### config.mk
export PLATFORM = asap7
export DESIGN_NAME = pc_unit_flat
export DESIGN_NICKNAME = d
export VERILOG_FILES = /design/src/rtl/pc_unit_if.sv /design/src/rtl/pc_unit.sv /design/src/flat_wrapper.sv
export SDC_FILE = /design/constraint.sdc
export NUM_CORES = 1
export LEC_CHECK = 0
export ABC_AREA = 0
export BUFFER_PORTS_ARGS = -buffer_cell BUFx2_ASAP7_75t_R
export CAP_MARGIN = 20
export CORE_MARGIN = 2
export CORE_UTILIZATION = 50
export CORNER = WC
export DETAILED_ROUTE_END_ITERATION = 6
export PLACE_DENSITY = 0.79
export SKIP_CTS_REPAIR_TIMING = 1
export SLEW_MARGIN = 25
export SYNTH_ARGS = -nofsm -noshare
export SYNTH_HDL_FRONTEND = slang
export SYNTH_SLANG_ARGS = --single-unit
### constraint.sdc
# times in ps, capacitances in fF
create_clock -name clk -period 640 [get_ports clk]
set_input_delay 128 -clock clk [delete_from_list [all_inputs] [get_ports clk]]
set_output_delay 128 -clock clk [all_outputs]
set_load 1 [all_outputs]
### src/rtl/pc_unit_if.sv
// pc_unit_if: fetch-stage control/status bundle for pc_unit.
//   master modport : drives sequencing controls (advance/jump/branch/call/ret,
//                    stall/halt/resume plus jump_loc and branch_off), observes status.
//   slave modport  : pc_unit side; receives the controls, drives pc, fetch_addr,
//                    fetch_valid, halted, ras_count, ras_ovf and ras_unf.
interface pc_unit_if #(
    parameter int WIDTH     = 16,
    parameter int RAS_DEPTH = 4
);
    localparam int CW = $clog2(RAS_DEPTH) + 1;

    logic             advance;
    logic             jump;
    logic [WIDTH-1:0] jump_loc;
    logic             branch;
    logic [WIDTH-1:0] branch_off;
    logic             call;
    logic             ret;
    logic             stall;
    logic             halt;
    logic             resume;

    logic [WIDTH-1:0] pc;
    logic [WIDTH-1:0] fetch_addr;
    logic             fetch_valid;
    logic             halted;
    logic [CW-1:0]    ras_count;
    logic             ras_ovf;
    logic             ras_unf;

    modport master (
        output advance, jump, jump_loc, branch, branch_off, call, ret,
               stall, halt, resume,
        input  pc, fetch_addr, fetch_valid, halted, ras_count, ras_ovf, ras_unf
    );

    modport slave (
        input  advance, jump, jump_loc, branch, branch_off, call, ret,
               stall, halt, resume,
        output pc, fetch_addr, fetch_valid, halted, ras_count, ras_ovf, ras_unf
    );
endinterface

### src/rtl/pc_unit.sv
// pc_unit: fetch-stage program counter with return-address stack.
//   clk  : system clock, rising edge
//   rst  : asynchronous active-high reset
//   bus  : pc_unit_if slave -- control ops in, pc / fetch strobe / RAS status out
//
// state     | meaning
// ----------+-------------------------------------------------------------
// ST_RUN    | executing at most one control op per cycle (ret>call>jump>branch>advance)
// ST_HALTED | pc frozen, controls ignored, waiting for resume without halt
module pc_unit #(
    parameter int               WIDTH     = 16,
    parameter int               RAS_DEPTH = 4,
    parameter logic [WIDTH-1:0] RESET_VEC = '0,
    parameter int               INC       = 1
) (
    input logic      clk,
    input logic      rst,
    pc_unit_if.slave bus
);
    localparam int PW = $clog2(RAS_DEPTH);
    localparam int CW = PW + 1;
    localparam logic [WIDTH-1:0] INC_W  = WIDTH'(INC);
    localparam logic [CW-1:0]    FULL_C = CW'(RAS_DEPTH);

    typedef enum logic {
        ST_RUN    = 1'b0,
        ST_HALTED = 1'b1
    } state_t;

    state_t           state_q;
    logic [WIDTH-1:0] pc_q, pc_d;
    logic [WIDTH-1:0] fetch_addr_q;
    logic             fetch_valid_q;
    logic             halted_q;
    logic [CW-1:0]    ras_cnt_q;
    logic [PW-1:0]    sp_q;          // next push slot; top lives at sp_q-1
    logic             ras_ovf_q;
    logic             ras_unf_q;
    logic [WIDTH-1:0] ras_q [RAS_DEPTH];

    logic             run_ok;
    logic             do_ret, do_call, any_op;
    logic             ras_empty, ras_full;
    logic [WIDTH-1:0] pc_inc;
    logic [WIDTH-1:0] ras_top;

    always_comb begin
        run_ok    = (state_q == ST_RUN) && !bus.stall && !bus.halt;
        ras_empty = (ras_cnt_q == '0);
        ras_full  = (ras_cnt_q == FULL_C);
        pc_inc    = pc_q + INC_W;
        ras_top   = ras_q[sp_q - PW'(1)];
        do_ret    = run_ok && bus.ret;
        do_call   = run_ok && bus.call && !bus.ret;
        any_op    = run_ok && (bus.ret || bus.call || bus.jump ||
                               bus.branch || bus.advance);

        pc_d = pc_q;
        if (bus.ret)          pc_d = ras_empty ? pc_inc : ras_top;
        else if (bus.call)    pc_d = bus.jump_loc;
        else if (bus.jump)    pc_d = bus.jump_loc;
        else if (bus.branch)  pc_d = pc_q + bus.branch_off;  // wraps; offset is two's complement
        else if (bus.advance) pc_d = pc_inc;
    end

    // Stack storage carries no reset; occupancy and pointer define what is live.
    // When full, sp_q points at the oldest entry, so a push overwrites it.
    always_ff @(posedge clk) begin
        if (do_call) ras_q[sp_q] <= pc_inc;
    end

    always_ff @(posedge clk or posedge rst) begin
        if (rst) begin
            state_q       <= ST_RUN;
            pc_q          <= RESET_VEC;
            fetch_addr_q  <= RESET_VEC;
            fetch_valid_q <= 1'b0;
            halted_q      <= 1'b0;
            ras_cnt_q     <= '0;
            sp_q          <= '0;
            ras_ovf_q     <= 1'b0;
            ras_unf_q     <= 1'b0;
        end else begin
            fetch_valid_q <= 1'b0;
            case (state_q)
                ST_RUN: begin
                    if (!bus.stall) begin
                        if (bus.halt) begin
                            state_q  <= ST_HALTED;
                            halted_q <= 1'b1;
                        end else if (any_op) begin
                            pc_q          <= pc_d;
                            fetch_addr_q  <= pc_d;
                            fetch_valid_q <= 1'b1;
                            if (do_ret) begin
                                if (ras_empty) begin
                                    ras_unf_q <= 1'b1;
                                end else begin
                                    sp_q      <= sp_q - PW'(1);
                                    ras_cnt_q <= ras_cnt_q - CW'(1);
                                end
                            end else if (do_call) begin
                                sp_q <= sp_q + PW'(1);
                                if (ras_full) ras_ovf_q <= 1'b1;
                                else          ras_cnt_q <= ras_cnt_q + CW'(1);
                            end
                        end
                    end
                end
                ST_HALTED: begin
                    if (!bus.stall && bus.resume && !bus.halt) begin
                        state_q  <= ST_RUN;
                        halted_q <= 1'b0;
                    end
                end
                default: begin
                    state_q  <= ST_RUN;
                    halted_q <= 1'b0;
                end
            endcase
        end
    end

    assign bus.pc          = pc_q;
    assign bus.fetch_addr  = fetch_addr_q;
    assign bus.fetch_valid = fetch_valid_q;
    assign bus.halted      = halted_q;
    assign bus.ras_count   = ras_cnt_q;
    assign bus.ras_ovf     = ras_ovf_q;
    assign bus.ras_unf     = ras_unf_q;
endmodule

### src/flat_wrapper.sv
// flat-port wrapper written by rule: the top's interface ports become plain ports
module pc_unit_flat 
#(
    parameter int               WIDTH     = 16,
    parameter int               RAS_DEPTH = 4,
    parameter logic [WIDTH-1:0] RESET_VEC = '0,
    parameter int               INC       = 1
)
  (clk, rst, bus_advance, bus_jump, bus_jump_loc, bus_branch, bus_branch_off, bus_call, bus_ret, bus_stall, bus_halt, bus_resume, bus_pc, bus_fetch_addr, bus_fetch_valid, bus_halted, bus_ras_count, bus_ras_ovf, bus_ras_unf);
  pc_unit_if #(.WIDTH(WIDTH), .RAS_DEPTH(RAS_DEPTH)) bus_i ();
  input logic clk;
  input logic rst;
  input wire logic [$bits(bus_i.advance)-1:0] bus_advance;
  input wire logic [$bits(bus_i.jump)-1:0] bus_jump;
  input wire logic [$bits(bus_i.jump_loc)-1:0] bus_jump_loc;
  input wire logic [$bits(bus_i.branch)-1:0] bus_branch;
  input wire logic [$bits(bus_i.branch_off)-1:0] bus_branch_off;
  input wire logic [$bits(bus_i.call)-1:0] bus_call;
  input wire logic [$bits(bus_i.ret)-1:0] bus_ret;
  input wire logic [$bits(bus_i.stall)-1:0] bus_stall;
  input wire logic [$bits(bus_i.halt)-1:0] bus_halt;
  input wire logic [$bits(bus_i.resume)-1:0] bus_resume;
  output wire logic [$bits(bus_i.pc)-1:0] bus_pc;
  output wire logic [$bits(bus_i.fetch_addr)-1:0] bus_fetch_addr;
  output wire logic [$bits(bus_i.fetch_valid)-1:0] bus_fetch_valid;
  output wire logic [$bits(bus_i.halted)-1:0] bus_halted;
  output wire logic [$bits(bus_i.ras_count)-1:0] bus_ras_count;
  output wire logic [$bits(bus_i.ras_ovf)-1:0] bus_ras_ovf;
  output wire logic [$bits(bus_i.ras_unf)-1:0] bus_ras_unf;
  assign bus_i.advance = bus_advance;
  assign bus_i.jump = bus_jump;
  assign bus_i.jump_loc = bus_jump_loc;
  assign bus_i.branch = bus_branch;
  assign bus_i.branch_off = bus_branch_off;
  assign bus_i.call = bus_call;
  assign bus_i.ret = bus_ret;
  assign bus_i.stall = bus_stall;
  assign bus_i.halt = bus_halt;
  assign bus_i.resume = bus_resume;
  assign bus_pc = bus_i.pc;
  assign bus_fetch_addr = bus_i.fetch_addr;
  assign bus_fetch_valid = bus_i.fetch_valid;
  assign bus_halted = bus_i.halted;
  assign bus_ras_count = bus_i.ras_count;
  assign bus_ras_ovf = bus_i.ras_ovf;
  assign bus_ras_unf = bus_i.ras_unf;
  pc_unit #(.WIDTH(WIDTH), .RAS_DEPTH(RAS_DEPTH), .RESET_VEC(RESET_VEC), .INC(INC)) u_core (.clk(clk), .rst(rst), .bus(bus_i));
endmodule
# Yosys cells after proc, flatten, opt, wreduce, memory -nomap -nowiden
# Memory sizes are Yosys's and may differ from the RTL's.
# Cells that the tools add are included.
# op_classes
n_bitwise	4
reduce_logical	24
n_eq_ne	6
div	0
addsub	6
n_mul	0
order_cmp	0
n_mux	27
n_shift	0
# ops
cell	count
2-to-1 mux 16 bit	6
adder 16 x 1 -> 16 bit (second input constant)	1
adder 16 bit	1
AND reduction 7 bit	2
2-to-1 mux 1 bit	12
2-to-1 mux 3 bit	4
AND reduction 6 bit	2
logical AND 1 bit	8
!= test 2 bit (second input constant)	4
2-to-1 mux 2 bit	3
AND reduction 5 bit	1
nonzero test 5 bit	1
logical OR 1 bit	4
inverter 1 bit	4
case mux 1 bit (2 select lines)	2
adder 3 x 1 -> 3 bit (second input constant)	1
equality test 3 bit (second input constant)	1
zero test 1 bit	3
zero test 3 bit	1
AND reduction 3 bit	1
subtractor 3 x 1 -> 3 bit (second input constant)	1
adder 2 x 1 -> 2 bit (second input constant)	1
!= test 2 x 1 -> 1 bit (second input constant)	1
nonzero test 2 bit	1
subtractor 2 x 1 -> 2 bit (second input constant)	1
# totals
input_bits	42
romBits	0
n_memories	1
latchBits	0
ff_bits	26
mem_bits_rw	64
# memory_table
memory	depth	width	rd	rd_clocked_by_memory_dff	wr	line_no	text
u_core.ras_q	4	16	1	0	1	pc_unit.sv:39	logic [WIDTH-1:0] ras_q [RAS_DEPTH];

# Logic depth before layout (Yosys ltp)
# logic_depth
word_depth	9
depth_mapped	11
ltp_nobuf	10

# Least setup slack after synthesis
# No wires, ideal clock.
# synth_path
path_kind	register to register
from	register u_core.pc_q[2] (netlist: u_core.bus.pc[2])
to	register u_core.pc_q[15] (netlist: u_core.bus.pc[15])
t_arrival_ps	575.5
setup_slack_ps	52.6
synth_period_minus_slack_ps	587.4
n_path_buf	0
path_stages_with_launch	9
cell_sequence	DFFASRHQNx1 > OR4x1 > OR4x1 > OR5x1 > OR2x2 > XNOR2x1 > OR3x1 > OA211x2 > AO21x1
# synth_between
elab_chain_len	6
# synth_lines
item	line_no	text
start: declaration	pc_unit.sv:31	logic [WIDTH-1:0] pc_q, pc_d;
start signal: assignment	pc_unit.sv:92	pc_q <= pc_d;
adder 16 x 1 -> 16 bit	pc_unit.sv:51	pc_inc = pc_q + INC_W;
2-to-1 mux 16 bit	pc_unit.sv:63	else if (bus.advance) pc_d = pc_inc;
2-to-1 mux 16 bit	pc_unit.sv:62	else if (bus.branch) pc_d = pc_q + bus.branch_off;
2-to-1 mux 16 bit	pc_unit.sv:61	else if (bus.jump) pc_d = bus.jump_loc;
2-to-1 mux 16 bit	pc_unit.sv:60	else if (bus.call) pc_d = bus.jump_loc;
2-to-1 mux 16 bit (*)	pc_unit.sv:59	if (bus.ret) pc_d = ras_empty ? pc_inc : ras_top;
# Every way passes the cells marked *; elsewhere a longest branch is shown, timed or not. The select of a mux whose other input is x is not followed.
# A chain may end at the register's enable or synchronous reset.

# Final worst setup path
# layout_path
from	register u_core.pc_q[0] (netlist: u_core.bus.pc[0])
to	register u_core.pc_q[10] (netlist: u_core.bus.pc[10])
# The elaborated chain is that of the path after synthesis.

==> PnR_summary.wiki <==
{| class="wikitable"
! Metric !! Value
|-
| Outcome || finished clean
|-
| Leakage component of the power || 980 nW
|-
| Leading register cell type out of synthesis || DFFHQNx1_ASAP7_75t_R
|-
| Floorplan die width || 17.2 um
|-
| Delay of the slowest cell on the worst path || 115 ps
|-
| Worst-case headroom to the max-slew limit || 31.8%
|-
| IO Pins || 81
|-
| Via count || 6746
|-
| Final total negative setup slack || 0 ps
|-
| Most frequent cells in the layout || 100 x BUFx2_ASAP7_75t_R, 93 x AO21x1_ASAP7_75t_R, 76 x INVx1_ASAP7_75t_R
|-
| Vertical die dimension || 17.2 um
|-
| Slew @ Worst Pin || 218 ps
|-
| Critical setup path kind || flip-flop to flip-flop
|-
| TritonCTS sink count || 90
|-
| DRC violations left || 0
|-
| Cell area power density || 8290 nW/um^2
|-
| CP cell instances || INVx1, AND2x2, FAx1, MAJx2, MAJx2, OAI21x1, AO21x1, XOR2x2, OA21x2, AO221x1
|-
| DR vias/cell || 7.52
|-
| Crit share post-route || 95.0%
|-
| Fraction of layout instances using a drive strength above 1 || 37.0%
|-
| Most Frequent Cell on Critical Path || MAJx2_ASAP7_75t_R
|-
| Endpoint of the worst register-to-register path || u_core.bus.pc[10]
|-
| Final number of setup-violating endpoints || 0
|-
| Diode count || 0
|-
| Number of max-capacitance violations reported || 0
|-
| Maximum buffer depth of the clock tree || 2
|-
| Total number of nets in the final design || 839
|-
| Total track usage || 7.81%
|-
| Worst clock skew || 8.24 ps
|-
| Register-to-Register Setup Slack || 32 ps
|-
| Type of the most critical hold path || input port to flip-flop
|-
| Layout area overhead || 10.3%
|-
| Unrepaired setup endpoints after global routing || false
|-
| Number of hold-slack violations in the final timing report || 0
|-
| Required @ worst endpoint || 705 ps
|-
| Worst path slowest cell || DFFASRHQNx1_ASAP7_75t_R
|-
| Number of cells on the worst reg-to-reg path || 10
|-
| Drt total wl || 1950 um
|-
| Min Clock Period, post-route || 608 ps
|-
| Pins Over Slew Limit || 0
|-
| Async S/R FF share, synth || 28.9%
|-
| Crit path capture type || flip-flop
|-
| Clock insertion delay at the later pin of the skew report || 95 ps
|-
| Number of levels the H-tree was split into || 3
|-
| Peak ir drop on the vdd network || 2400 uV
|-
| Max FO, Critical Path || 7
|-
| Clock Tree Root || BUFx4_ASAP7_75t_R
|-
| FF-to-FF Start || u_core.bus.pc[0]
|-
| Post-Synthesis Cell Area || 86.6 um^2
|-
| Number of distinct library cells after synthesis || 34
|-
| Worst hold start || bus_resume
|-
| Achievable frequency || 1640 MHz
|-
| Routability congestion estimate || 0.586
|-
| Clock-pin slew of the registers on the worst-case setup and hold paths || 43 ps
|-
| M4 WL post-DR || 209 um
|-
| YS warnings || 1
|-
| Buffering stage count on the worst path with inverters included || 1
|-
| CTS tree || built
|-
| Final total power || 792 uW
|-
| Vias in the first global route || 6070
|-
| Worst slack at placement || 40.9 ps
|-
| Maximum number of pins on one net before global-route repair || 44
|-
| Worst setup margin || 31.8 ps
|-
| HPWL Detailed || 1520 um
|-
| Crit start category || flip-flop
|-
| Cells after synthesis || 713
|-
| Hold Crit Depth || 3
|-
| Top delay family on crit path || adder cells
|-
| First DRT Iteration DRCs || 208
|-
| End of the worst hold path || u_core.state_q
|-
| Share of synthesized area occupied by flip-flops and latches || 32.9%
|-
| Die area || 294 um^2
|-
| Signal arrival time at the worst endpoint || 673 ps
|-
| Average routed wire per standard cell || 2.17 um
|-
| Initial cell density of the core || 51.1%
|-
| IO Port Bufs || 80
|-
| Register bit count reported by yosys || 90
|-
| M2 Routed Length || 698 um
|-
| DR pass1 iterations || 6
|-
| Final Hold Slack || 65.8 ps
|-
| Antenna Violating Nets Remaining || 0
|-
| Placement Rows || 48
|-
| Placeable Area || 169 um^2
|-
| Number of buffers inserted during clock tree synthesis || 9
|-
| First-pass GRT wire length || 3100 um
|-
| Remaining global-route overflow || 0
|-
| Mean instance size in the synthesized netlist || 0.121 um^2
|-
| WL M3 || 979 um
|-
| Most frequent standard cell in the layout excluding fill and tap cells || BUFx2_ASAP7_75t_R
|}
==> power by group <==
group | internal (mW) | switching (mW)
Sequential | 0.227 | 0.0463
Combinational | 0.240 | 0.204
Clock | 0.0307 | 0.0431
Total | 0.498 | 0.293
==> per-stage QoR <==
step                utilization, %  instance area (um^2)  instances
global placement              55.4                  93.9        881
CTS                           56.4                  95.5        897
global route                  56.4                  95.5        897
floorplan                        -                  87.7        738
detailed placement            55.4                  93.9        881
finish                        56.4                  95.5        897
==> per-layer routing <==
| metal | global-route usage, % | part of all wire [%] | up-vias |
|---|---|---|---|
| M1 | - | - | 2564 |
| M2 | 17.4 | 36 | 3628 |
| M3 | 16.4 | 50 | 485 |
| M4 | 2.05 | 11 | 67 |
| M5 | 1.85 | 3.0 | 2 |
| M6 | 0 | 0 | 0 |
| M7 | 0 | 0 | - |
==> layout make-up <==
class | instances | area, um^2
clock buffers | 12 | 1.31
clock inverters | 4 | 0.321
fillers | 873 | 73.9
inverters | 76 | 3.32
multi-input cells | 492 | 50.7
flip-flops and latches | 90 | 28.5
well taps | 96 | 2.80
tie cells | 26 | 1.14
repair buffers | 101 | 7.39
==> worst reg2reg max path, stage delays in order, from the launching register on <==
cell and delay, ps:
DFFASRHQNx1_ASAP7_75t_R 115, INVx1_ASAP7_75t_R 51, AND2x2_ASAP7_75t_R 49, FAx1_ASAP7_75t_R 51, MAJx2_ASAP7_75t_R 59, MAJx2_ASAP7_75t_R 43
OAI21x1_ASAP7_75t_R 22, AO21x1_ASAP7_75t_R 59, XOR2x2_ASAP7_75t_R 62, OA21x2_ASAP7_75t_R 31, AO221x1_ASAP7_75t_R 36
==> cell families (layout without fill, tap and decap cells) <==
family / Yosys count / count (layout) / synth area share, %
compound gates: 223 / 223 / 27.3
simple gates: 223 / 223 / 22.9
buf+inv: 130 / 193 / 8.47
flops: 90 / 90 / 32.9
xor+xnor: 38 / 38 / 7.06
fa+ha+maj: 8 / 8 / 1.30
other cells: 1 / 26 / 0.0505
==> flip-flops by register name, summed over array words and instances, names as in the netlist <==
register                count
u_core.ras_q               64
u_core.bus.pc              16
u_core.bus.ras_count        3
u_core.sp_q                 2
u_core.bus.fetch_valid      1
u_core.bus.halted           1
u_core.bus.ras_ovf          1
u_core.bus.ras_unf          1
u_core.state_q              1
==> worst max path at each step <==
stage,from,end,slack [ps],depth (start not counted)
CTS,u_core.bus.pc[0],u_core.bus.pc[10],31,10
finish,u_core.bus.pc[0],u_core.bus.pc[10],32,10
global placement,u_core.bus.pc[1],u_core.bus.pc[15],49,8
global route,u_core.bus.pc[0],u_core.bus.pc[10],10,10
detailed placement,u_core.bus.pc[0],u_core.bus.pc[10],41,10
floorplan,u_core.bus.pc[2],u_core.bus.pc[15],53,8
==> cell usage after synthesis, types with 2 or more instances <==
| cell type | instances | area [um^2] |
|---|---|---|
| OA22x2_ASAP7_75t_R | 3 | 0.437 |
| AOI211x1_ASAP7_75t_R | 2 | 0.350 |
| AOI21x1_ASAP7_75t_R | 5 | 0.583 |
| OR4x1_ASAP7_75t_R | 6 | 0.612 |
| AO21x1_ASAP7_75t_R | 93 | 8.14 |
| MAJx2_ASAP7_75t_R | 7 | 0.919 |
| OAI21x1_ASAP7_75t_R | 11 | 1.28 |
| DFFASRHQNx1_ASAP7_75t_R | 26 | 9.86 |
| OR3x1_ASAP7_75t_R | 32 | 2.80 |
| XOR2x2_ASAP7_75t_R | 6 | 0.962 |
| XNOR2x2_ASAP7_75t_R | 31 | 4.97 |
| AO32x1_ASAP7_75t_R | 7 | 0.816 |
| OA211x2_ASAP7_75t_R | 55 | 6.42 |
| AO22x1_ASAP7_75t_R | 3 | 0.394 |
| DFFHQNx1_ASAP7_75t_R | 64 | 18.7 |
| INVx1_ASAP7_75t_R | 76 | 3.32 |
| AND4x1_ASAP7_75t_R | 4 | 0.408 |
| AO221x1_ASAP7_75t_R | 10 | 1.46 |
| OR5x1_ASAP7_75t_R | 3 | 0.350 |
| OR2x2_ASAP7_75t_R | 15 | 1.31 |
| OA21x2_ASAP7_75t_R | 31 | 3.16 |
| BUFx2_ASAP7_75t_R | 53 | 3.86 |
| AND2x2_ASAP7_75t_R | 29 | 2.54 |
| AND3x1_ASAP7_75t_R | 22 | 1.92 |
| NAND2x1_ASAP7_75t_R | 50 | 4.37 |
| NOR2x1_ASAP7_75t_R | 61 | 5.34 |
(Power assumes the default switching activity.)
